### config.mk
export PLATFORM = asap7
export DESIGN_NAME = gb_cpu_interrupt_ctrl
export DESIGN_NICKNAME = d
export VERILOG_FILES = /design/src/rtl/gb_cpu_interrupt_ctrl.sv
export SDC_FILE = /design/constraint.sdc
export NUM_CORES = 1
export LEC_CHECK = 0
export CORE_MARGIN = 1.5
export CORE_UTILIZATION = 42
export CORNER = BC
export DETAILED_ROUTE_END_ITERATION = 16
export DONT_BUFFER_PORTS = 1
export PLACE_DENSITY = 0.55
export SKIP_LAST_GASP = 1
export SLEW_MARGIN = 20
export SYNTH_ARGS = -nofsm -noshare
export SYNTH_HDL_FRONTEND = slang
export SYNTH_SLANG_ARGS = --single-unit
### constraint.sdc
# times in ps, capacitances in fF
create_clock -name clk -period 220 [get_ports clk]
set_clock_uncertainty 20 [all_clocks]
set_input_delay 0 -clock clk [delete_from_list [all_inputs] [get_ports clk]]
set_output_delay 0 -clock clk [all_outputs]
set_load 2 [all_outputs]
### src/rtl/gb_cpu_interrupt_ctrl.sv
// gb_cpu_interrupt_ctrl
// Game Boy CPU interrupt controller: IE/IF/IME state, lowest-bit-first
// priority, HALT entry/exit and the 5-M-cycle dispatch strobe sequence.
// Optional build macro: GB_HALT_BUG_EN enables the HALT-bug pulse on
// halt_bug; without it halt_bug is tied low.
// dbg_state exposes the dispatch FSM state for observation.
module gb_cpu_interrupt_ctrl (
    input  logic       clk,
    input  logic       reset,
    input  logic [4:0] irq_req,
    input  logic       ie_wren,
    input  logic       if_wren,
    input  logic [7:0] bus_wdata,
    input  logic       instr_boundary,
    input  logic       ei_cmd,
    input  logic       di_cmd,
    input  logic       reti_cmd,
    input  logic       halt_cmd,
    output logic [7:0] ie_reg,
    output logic [7:0] if_reg,
    output logic       ime,
    output logic       halted,
    output logic       cpu_stall,
    output logic       dispatch_active,
    output logic       dispatch_sp_dec,
    output logic       dispatch_push_hi,
    output logic       dispatch_push_lo,
    output logic       write_interrupt_vector,
    output logic [7:0] interrupt_vector,
    output logic       halt_bug,
    output logic [2:0] dbg_state
);

    // Strobe protocol: every dispatch_* strobe and write_interrupt_vector is
    // a single-cycle pulse with no back-pressure; the control unit must act
    // on it in the cycle it is high. dispatch_active frames the whole burst.
    typedef enum logic [2:0] {
        IDLE      = 3'd0,
        D_WAIT    = 3'd1,
        D_SPDEC   = 3'd2,
        D_PUSH_HI = 3'd3,
        D_PUSH_LO = 3'd4,
        D_VECTOR  = 3'd5
    } state_t;

    state_t     r_state;
    state_t     w_next_state;

    logic [7:0] r_ie;
    logic [4:0] r_if;
    logic       r_ime;
    logic       r_ei_delay;
    logic       r_halted;
    logic       r_active;
    logic       r_sp_dec;
    logic       r_push_hi;
    logic       r_push_lo;
    logic       r_wiv;
    logic [7:0] r_vector;
    logic [4:0] r_ack_mask;

    logic [4:0] w_pend;
    logic       w_pend_any;
    logic       w_bnd;
    logic       w_ime_eff;
    logic       w_start;
    logic [4:0] w_if_next;
    logic [7:0] w_pri_vec;
    logic [4:0] w_pri_mask;

    // Pending set and boundary qualification; boundaries are ignored while
    // dispatching or halted since the CPU is not executing then.
    always_comb begin
        w_pend     = r_ie[4:0] & r_if;
        w_pend_any = |w_pend;
        w_bnd      = instr_boundary & (r_state == IDLE) & ~r_halted;
        w_ime_eff  = (r_ime | r_ei_delay | reti_cmd) & ~di_cmd;
        w_start    = (w_bnd & w_ime_eff & w_pend_any)
                   | (r_halted & w_pend_any & r_ime);
    end

    // Lowest pending bit wins; no pending bit yields vector 0x00 and no ack.
    always_comb begin
        w_pri_vec  = 8'h00;
        w_pri_mask = 5'b00000;
        if (w_pend[0]) begin
            w_pri_vec  = 8'h40;
            w_pri_mask = 5'b00001;
        end else if (w_pend[1]) begin
            w_pri_vec  = 8'h48;
            w_pri_mask = 5'b00010;
        end else if (w_pend[2]) begin
            w_pri_vec  = 8'h50;
            w_pri_mask = 5'b00100;
        end else if (w_pend[3]) begin
            w_pri_vec  = 8'h58;
            w_pri_mask = 5'b01000;
        end else if (w_pend[4]) begin
            w_pri_vec  = 8'h60;
            w_pri_mask = 5'b10000;
        end
    end

    // IF next value: bus write, then acknowledge clear, then new requests on top.
    always_comb begin
        w_if_next = r_if;
        if (if_wren) begin
            w_if_next = bus_wdata[4:0];
        end
        if (r_state == D_VECTOR) begin
            w_if_next = w_if_next & ~r_ack_mask;
        end
        w_if_next = w_if_next | irq_req;
    end

    // Dispatch sequencer next state: fixed one-cycle-per-state walk.
    always_comb begin
        w_next_state = r_state;
        case (r_state)
            IDLE:      if (w_start) w_next_state = D_WAIT;
            D_WAIT:    w_next_state = D_SPDEC;
            D_SPDEC:   w_next_state = D_PUSH_HI;
            D_PUSH_HI: w_next_state = D_PUSH_LO;
            D_PUSH_LO: w_next_state = D_VECTOR;
            D_VECTOR:  w_next_state = IDLE;
            default:   w_next_state = IDLE;
        endcase
    end

    // State register plus registered strobes decoded from the next state;
    // the vector is resolved late, after the high-byte push.
    always_ff @(posedge clk) begin
        if (reset) begin
            r_state    <= IDLE;
            r_active   <= 1'b0;
            r_sp_dec   <= 1'b0;
            r_push_hi  <= 1'b0;
            r_push_lo  <= 1'b0;
            r_wiv      <= 1'b0;
            r_vector   <= 8'h00;
            r_ack_mask <= 5'b00000;
        end else begin
            r_state   <= w_next_state;
            r_active  <= (w_next_state != IDLE);
            r_sp_dec  <= (w_next_state == D_SPDEC);
            r_push_hi <= (w_next_state == D_PUSH_HI);
            r_push_lo <= (w_next_state == D_PUSH_LO);
            r_wiv     <= (w_next_state == D_VECTOR);
            if (r_state == D_PUSH_LO) begin
                r_vector   <= w_pri_vec;
                r_ack_mask <= w_pri_mask;
            end
        end
    end

    // IE and IF registers.
    always_ff @(posedge clk) begin
        if (reset) begin
            r_ie <= 8'h00;
            r_if <= 5'b00000;
        end else begin
            if (ie_wren) begin
                r_ie <= bus_wdata;
            end
            r_if <= w_if_next;
        end
    end

    // IME with the one-instruction EI delay; dispatch entry overrides all.
    always_ff @(posedge clk) begin
        if (reset) begin
            r_ime      <= 1'b0;
            r_ei_delay <= 1'b0;
        end else if (w_start) begin
            r_ime      <= 1'b0;
            r_ei_delay <= 1'b0;
        end else if (w_bnd) begin
            if (di_cmd) begin
                r_ime      <= 1'b0;
                r_ei_delay <= 1'b0;
            end else begin
                if (r_ei_delay | reti_cmd) begin
                    r_ime <= 1'b1;
                end
                r_ei_delay <= ei_cmd;
            end
        end
    end

    // HALT entry with nothing pending; any pending interrupt wakes, IME or not.
    always_ff @(posedge clk) begin
        if (reset) begin
            r_halted <= 1'b0;
        end else if (r_halted) begin
            if (w_pend_any) begin
                r_halted <= 1'b0;
            end
        end else if (w_bnd & halt_cmd & ~w_pend_any) begin
            r_halted <= 1'b1;
        end
    end

`ifdef GB_HALT_BUG_EN
    logic r_halt_bug;

    // HALT with pending interrupt but IME off: one-cycle PC-increment skip.
    always_ff @(posedge clk) begin
        if (reset) begin
            r_halt_bug <= 1'b0;
        end else begin
            r_halt_bug <= w_bnd & halt_cmd & w_pend_any & ~w_ime_eff;
        end
    end

    assign halt_bug = r_halt_bug;
`else
    assign halt_bug = 1'b0;
`endif

    assign ie_reg                 = r_ie;
    assign if_reg                 = {3'b111, r_if};
    assign ime                    = r_ime;
    assign halted                 = r_halted;
    assign cpu_stall              = r_halted | r_active;
    assign dispatch_active        = r_active;
    assign dispatch_sp_dec        = r_sp_dec;
    assign dispatch_push_hi       = r_push_hi;
    assign dispatch_push_lo       = r_push_lo;
    assign write_interrupt_vector = r_wiv;
    assign interrupt_vector       = r_vector;
    assign dbg_state              = r_state;

endmodule

==> flow_metrics.tcl, run 1 <==
set metrics [dict create \
    synth_area_um2 22.2 \
    clk_pin_slew_ps 24 \
    tns_ps 0 \
    synth_seq_area_share 0.421 \
    clock_path_buffers 2 \
    run_status "finished, final reports clean" \
    grt_max_degree 24 \
    slowest_stage "DFFHQNx2" \
    arrival_ps 228 \
    fin_hold_ws_ps 1.74 \
    yosysTopAreaCell "DFFHQNx1" \
    clock-root-buffer "BUFx2" \
    die_w_um 10.3 \
    nFillCells 292 \
    power_leakage_nw 17.9 \
    fmax_mhz 4650 \
    grt_overflow 0 \
    syn_inst 189 \
    cp-start-kind "flop" \
    drt_wl_total_um 544 \
    grt_setup_unrepaired "false" \
    drt_iter0_drc 22 \
    min_from "halt_cmd" \
    place_ws_ps 26.0 \
    dieArea_um2 105 \
    p_switching_mw 0.144 \
    crit_start "dbg_state[1]" \
    reg2reg_from "dbg_state[1]" \
    cts_max_level 2 \
    dr.pass1.iters 3 \
    cts_setup_buffers 0 \
    slew_headroom 0.661 \
    synth_top_area_frac 0.421 \
    grt_pass1_wl_um 880 \
    holdCritPathClass "in -> reg" \
    dr_total_vias 1907 \
    p_comb_frac 0.241 \
    synth_warnings 1 \
    initial_core_util 0.437 \
    crit_path_max_fanout 10 \
    dp_hpwl_um 375 \
    final_cell_mix "BUFx2, INVx1, DFFHQNx1" \
    drc_errors 0 \
    powerDensity_nw_per_um2 16100 \
    drv_slew 0 \
    antenna_left 0 \
    path_cells "AND4x1 -> BUFx2 -> NOR2x1 -> BUFx2 -> OR4x2 -> BUFx2 -> AOI21x1 -> BUFx2" \
    area_delta_synth_final_pct 38.6 \
    vdd_drop_max_v 0.00312 \
    fin_crit_sh 0.977 \
    io_pins 58 \
    power_frac_seq 0.487 \
    endpoint_kind "flop" \
    drive_above_1_share 0.521 \
    worstSetupPathType "reg -> reg" \
    internal-power_mw 0.350 \
    viasPerCell 5.64 \
    track_usage 0.0636 \
    syn_avg_cell_area_um2 0.117 \
    tightest_slew_ps 108 \
    clock_sinks 32 \
    tritoncts "done" \
    clock_latency_ps 38 \
    maxCapViolations 0 \
    yosys-top-cells-area "DFFHQNx1, INVx1, OA211x2" \
    grt_pass1_vias 1960 \
    required_ps 233 \
    hold_violations 0 \
    place.gp.congestion 0.549 \
    finalSetupViolCount 0 \
    layout_setup_ws_ps 5.13 \
    antenna_cells 0 \
    core_um2 50.8 \
    crit_top_cell "BUFx2" \
    final_common_cell "BUFx2" \
    largest_reg_flops 8 \
    wl_per_cell_um 1.61 \
    fp-row-count 26 \
    power.share.switching 0.291 \
    cts_inserted_buffers 5 \
    ys_ff_latch 32 \
    max_stage_delay_ps 56 \
    io_buffers 0 \
    clkPwrFrac 0.272 \
    nets 307 \
    fin_crit_ps 215 \
    yosysUniqueCellTypes 25 \
    die_y_um 10.3 \
]
metrics by stage:
stage,instance area [µm²],util,std cells,total power [mW]
global placement,23.1,0.455,235,0.319
finish,30.7,0.605,338,0.494
detailed placement,23.1,0.455,235,0.320
floorplan,22.4,-,195,0.319
global route,30.7,0.605,338,0.508
CTS,30.7,0.604,338,0.493
routing by layer:
metal	global-route usage	up-vias	wire [µm]
M5	0.0219	0	26
M2	0.117	998	205
M6	0	0	0
M1	-	782	-
M3	0.135	96	261
M4	0.0346	31	52
M7	0	-	0
synthesized netlist by cell type (all sizes together):
master  instances
OR4             3
NAND2          13
AND5            1
TIEHI           1
TIELO           1
BUF            18
DFFHQN         32
OA22            2
OAI22           1
AOI211          1
INV            41
AND3            6
AND2            4
AOI21           4
NOR2           14
AO21           10
OR3             1
OR5             3
OA211          15
AND4            2
OR2             4
OA21           12
path summary, 6_finish.rpt:
path | slack (ps) | cells past startpoint | to
worst max-delay path | 5 | 8 | dispatch_active
worst min-delay path | 2 | 6 | halted
worst max register to register | 5 | 8 | dispatch_active
worst min register to register | 29 | 2 | r_ack_mask[1]
worst max-delay path: cells and delay by family, from the launching register on:
| family | cells | cell delay [ps] |
|---|---|---|
| compound gates | 1 | 8 |
| simple gates | 3 | 63 |
| buf+inv | 4 | 62 |
| flops | 1 | 56 |
final cells by class:
| cell class | count | area, µm² | share of cell area |
|---|---|---|---|
| Clock buffer | 7 | 0.598 | 0.0194 |
| Tap cell | 52 | 1.52 | 0.0493 |
| Tie cell | 8 | 0.350 | 0.0114 |
| Multi-Input combinational cell | 96 | 9.59 | 0.312 |
| Inverter | 41 | 1.79 | 0.0583 |
| Sequential cell | 32 | 9.36 | 0.305 |
| Timing Repair Buffer | 101 | 7.45 | 0.242 |
| Clock inverter | 1 | 0.0729 | 0.00237 |
cells by family after synthesis:
| logic type | synth area share |
|---|---|
| simple gates | 0.210 |
| compound gates | 0.222 |
| other cells | 0.00394 |
| buf+inv | 0.143 |
| flops | 0.421 |
power groups by stage:
stage | Clock (mW) | Combinational [mW] | Sequential (mW)
after floorplan | 0 | 0.0711 | 0.248
after global placement | 0 | 0.0703 | 0.248
after detailed placement | 0 | 0.0709 | 0.249
after CTS | 0.135 | 0.118 | 0.240
after global routing | 0.142 | 0.125 | 0.241
final | 0.134 | 0.119 | 0.240
repair_timing:
item	in CTS	in global routing
hold buffers	95	0
endpoints found under the hold margin	27	0
endpoints found under the setup margin	0	1
resized for setup	0	2
(Power assumes the default switching activity.)
==> run 2, diff against run 1 <==
Settings changed: SETUP_SLACK_MARGIN set to 50.0.
==> flow_metrics.tcl, run 2 (synthesized netlist as in run 1, its figures left out) <==
set metrics [dict create \
    die_w_um 10.3 \
    cp_top_family "compound AO/OA/AOI/OAI gates" \
    place_ws_ps 24.9 \
    final_common_cell "BUFx2" \
    drv_slew 0 \
    total_power_mw 0.551 \
    antenna_cells 0 \
    cts_inserted_buffers 5 \
    endpoint_kind "flop" \
    clock_latency_ps 38 \
    worstSetupPathType "reg -> reg" \
    run_status "finished, final reports clean" \
    grt_overflow 0 \
    path_cells "OA22x2 -> OA211x2 -> OR4x2 -> BUFx6f -> AOI21x1" \
    finalSetupViolCount 0 \
    area_delta_synth_final_pct 48.9 \
    powerDensity_nw_per_um2 16700 \
    place.gp.congestion 0.486 \
    dr_total_vias 2051 \
    fin_hold_ws_ps 2.50 \
    grt_pass1_wl_um 927 \
    grt_setup_unrepaired "true" \
    cp-start-kind "flop" \
    largest_reg_flops 8 \
    wl_per_cell_um 1.65 \
    core_um2 50.8 \
    placed_area_um2 23.0 \
    nFillCells 271 \
    final_cell_area_um2 33.0 \
    clock_path_buffers 2 \
    hold_violations 0 \
    fp-row-count 26 \
    viasPerCell 5.71 \
    fmax_mhz 5550 \
    p_comb_frac 0.238 \
    crit_path_max_fanout 4 \
    clkPwrFrac 0.327 \
    slew_headroom 0.840 \
    max_stage_delay_ps 48 \
    io_buffers 0 \
    fin_crit_ps 180 \
    power.share.switching 0.264 \
    final_cell_mix "BUFx2, INVx1, DFFHQNx1" \
    nets 328 \
    drt-m2-wl_um 211 \
    antenna_left 0 \
    drt_wl_total_um 592 \
    holdCritPathClass "in -> reg" \
    grt_pass1_vias 1966 \
    arrival_ps 190 \
    tightest_slew_ps 51.1 \
    power_frac_seq 0.435 \
    worst-path-buf-inv 1 \
    drt_iter0_drc 31 \
    tritoncts "done" \
    io_pins 58 \
    maxCapViolations 0 \
    fin_crit_sh 0.819 \
    clk_pin_slew_ps 23 \
    dp_hpwl_um 366 \
    tns_ps 0 \
    drive_above_1_share 0.564 \
    initial_core_util 0.437 \
    dr_wl_m3_um 283 \
    required_ps 229 \
    internal-power_mw 0.406 \
    dr.pass1.iters 2 \
    slowest_stage "DFFHQNx1" \
    cts_max_level 2 \
    clock-root-buffer "BUFx2" \
    vdd_drop_max_v 0.00381 \
    p_switching_mw 0.145 \
    grt_max_degree 17 \
    track_usage 0.0680 \
    power_leakage_nw 20.4 \
    dieArea_um2 105 \
    layout_setup_ws_ps 39.8 \
    die_y_um 10.3 \
    wl_m4_um 59 \
    clock_sinks 32 \
    drc_errors 0 \
]
[run 2: cell count changes in the layout (fill, tap and decap cells not counted), moves of 2 or more]
cell    previous run  this run
BUFx2            100       112
BUFx3              6        12
BUFx6f             0         3
BUFx12             0         2
[run 2: tightest hold or removal path, cell delays in order]
cell    delay (ps)
BUFx2           18
AO21x1          17
BUFx2           12
OA21x2          11
OA21x2          15
[run 2: metrics by stage]
step,instances,util
4_1_cts,355,0.641
2_1_floorplan,195,-
5_1_grt,359,0.650
3_5_place_dp,233,0.453
3_3_place_gp,233,0.453
6_report,359,0.650
[run 2: layout make-up]
class                      instances  area [µm²]  area share
sequential                        32        9.37       0.284
tap                               52        1.52      0.0459
multi-input combinational         96        9.75       0.295
tie                                8       0.350      0.0106
inverter                          41        1.79      0.0543
timing repair buffer             122        9.29       0.281
clock buffer                       8       0.948      0.0287
[run 2: power by group through the flow]
stage / registers (mW) / clock network (mW) / logic (mW)
floorplan: 0.248 / 0 / 0.0719
global placement: 0.250 / 0 / 0.0685
detailed placement: 0.250 / 0 / 0.0688
CTS: 0.240 / 0.182 / 0.127
global route: 0.240 / 0.189 / 0.137
finish: 0.240 / 0.180 / 0.131
[run 2: per-layer routing]
metal  up-vias  part of all wire  track usage
M7           -                 0            0
M6           0                 0            0
M5           0             0.064       0.0281
M4          42              0.10       0.0279
M3         139              0.48        0.135
M2        1046              0.36        0.140
M1         824                 -            -
[run 2: what timing repair did]
item,4_1_cts,5_1_grt
setup endpoints to repair,14,8
hold buffers,103,3
pin swaps,9,6
setup buffers,11,1
endpoints found under the hold margin,28,3
resized for setup,5,2
[run 2: path summary, 6_finish.rpt]
check | startpoint | endpoint | slack, ps | cells after the start
min | if_wren | r_if[2] | 3 | 5
max | ie_reg[1] | dbg_state[0] | 40 | 5
max reg2reg | ie_reg[1] | dbg_state[0] | 40 | 5
min reg2reg | r_ack_mask[3] | r_ack_mask[3] | 29 | 2
==> run 3, diff against run 2 <==
Settings changed: PLACE_DENSITY 0.55 to 0.57.
Clock period 220 ps to 160 ps, I/O delays scaled along.
==> flow_metrics.tcl, run 3 (synthesized netlist as in run 1, its figures left out) <==
set metrics [dict create \
    path_cells "OA22x2 -> OA211x2 -> OR4x2 -> BUFx6f -> AOI21x1" \
    grt_pass1_vias 1995 \
    clock_path_buffers 2 \
    hold_buffers 88 \
    track_usage 0.0689 \
    hold_violations 9 \
    min_from "reset" \
    rr_worst_depth 5 \
    clock_latency_ps 36 \
    crit_start "ie_reg[2]" \
    final_common_cell "BUFx2" \
    p_switching_mw 0.198 \
    dieArea_um2 105 \
    p_comb_frac 0.271 \
    worstSetupPathType "reg -> reg" \
    rr_endpoint "dispatch_active" \
    nFillCells 268 \
    core_um2 50.8 \
    holdCritPathClass "in -> reg" \
    slew_headroom 0.883 \
    cp-start-kind "flop" \
    die_w_um 10.3 \
    fin_crit_sh 1.09 \
    drv_slew 0 \
    grt_max_degree 17 \
    die_y_um 10.3 \
    violations "hold timing, setup timing" \
    cts_inserted_buffers 5 \
    max_stage_delay_ps 42 \
    area_delta_synth_final_pct 50.1 \
    drt_wl_total_um 588 \
    layout_setup_ws_ps -14.5 \
    antenna_left 0 \
    largest_reg_flops 8 \
    final_cell_mix "BUFx2, DFFHQNx1, INVx1, BUFx3, INVx2" \
    holdPathStages 1 \
    grt_setup_unrepaired "true" \
    final_util 0.655 \
    powerDensity_nw_per_um2 20800 \
    crit_path_max_fanout 3 \
    tritoncts "done" \
    internal-power_mw 0.494 \
    viasPerCell 5.77 \
    io_buffers 0 \
    slowest_stage "DFFHQNx1" \
    required_ps 169 \
    place.gp.congestion 0.504 \
    finalSetupViolCount 15 \
    antenna_cells 0 \
    fin_crit_ps 175 \
    endpoint_kind "flop" \
    min_to "r_ack_mask[2]" \
    dr_total_vias 2038 \
    wl_per_cell_um 1.67 \
    maxCapViolations 0 \
    arrival_ps 183 \
    fp-row-count 26 \
    power_leakage_nw 21.6 \
    dr.pass1.iters 2 \
    clock_sinks 32 \
    clkPwrFrac 0.252 \
    placed_area_um2 25.2 \
    reg2reg_from "ie_reg[2]" \
    dp_hpwl_um 393 \
    regToRegSetupSlack_ps -15 \
    fmax_mhz 5730 \
    clock-root-buffer "BUFx2" \
    cts_max_level 2 \
    power.share.switching 0.286 \
    initial_core_util 0.437 \
    tightest_slew_ps 37.4 \
    drt_iter0_drc 28 \
    vdd_drop_max_v 0.00437 \
    nets 322 \
    place_ws_ps -17.0 \
    run_status "complete, but fails checks" \
    drc_errors 0 \
    grt_overflow 0 \
    fin_hold_ws_ps -65.0 \
    grt_pass1_wl_um 949 \
    io_pins 58 \
    clk_pin_slew_ps 22 \
    power_frac_seq 0.477 \
    drive_above_1_share 0.631 \
    final_cell_area_um2 33.3 \
]
==> run 3: cell count changes in the layout (fill, tap and decap cells not counted), moves of 2 or more <==
cell    previous run  this run
INVx2              0        18
INVx3              0         2
INVx1             41        20
BUFx3             12        20
BUFx12             2         0
BUFx2            112        95
BUFx6f             3         8
==> run 3: how the worst max path moves through the flow <==
| stage | endpoint | slack [ps] |
|---|---|---|
| 2_1_floorplan | r_ei_delay | -31 |
| 3_3_place_gp | dbg_state[0] | -16 |
| 3_5_place_dp | dbg_state[0] | -17 |
| 4_1_cts | dispatch_active | -12 |
| 5_1_grt | dispatch_active | -18 |
| 6_report | dispatch_active | -15 |
==> run 3: timing repair <==
item | 4_1_cts | 5_1_grt
pin swaps | 12 | 4
setup endpoints to repair | 47 | 52
setup buffers | 3 | 1
gates resized for setup | 18 | 15
hold endpoints to repair | 32 | 9
==> run 3: area by class of cell <==
| type | instances | area, µm² | share of cell area |
|---|---|---|---|
| inverters | 41 | 2.16 | 0.0648 |
| well taps | 52 | 1.52 | 0.0456 |
| repair buffers | 116 | 9.33 | 0.280 |
| flip-flops and latches | 32 | 9.37 | 0.282 |
| clock buffers | 8 | 0.627 | 0.0188 |
| multi-input cells | 96 | 9.93 | 0.298 |
| tie cells | 8 | 0.350 | 0.0105 |
==> run 3: power by group through the flow <==
stage	Sequential [mW]	Combinational, mW	Clock [mW]
after floorplan	0.341	0.101	0
after global placement	0.339	0.123	0
after detailed placement	0.339	0.125	0
after CTS	0.329	0.181	0.175
after global routing	0.331	0.196	0.184
final	0.330	0.188	0.174
==> run 3: through the flow <==
| step | setup TNS [ps] | total power [mW] | cells |
|---|---|---|---|
| 6_report | -89.6 | 0.692 | 353 |
| 2_1_floorplan | -93.4 | 0.443 | 195 |
| 5_1_grt | -134 | 0.711 | 353 |
| 3_5_place_dp | -197 | 0.464 | 253 |
| 4_1_cts | -81.9 | 0.685 | 352 |
| 3_3_place_gp | -171 | 0.462 | 253 |
==> run 3: worst max-delay path, delay by kind of cell, from the launching register on <==
family,cells,cell delay [ps]
compound gates,3,58
flops,1,42
simple gates,1,31
buf+inv,1,15
==> run 3: layer usage <==
metal  routed length (µm)  up-vias  GRT usage
M4                     53       39     0.0275
M5                     30        0     0.0262
M2                    218     1060      0.140
M3                    284      127      0.141
M1                      -      812          -
M6                      0        0          0
M7                      0        -          0
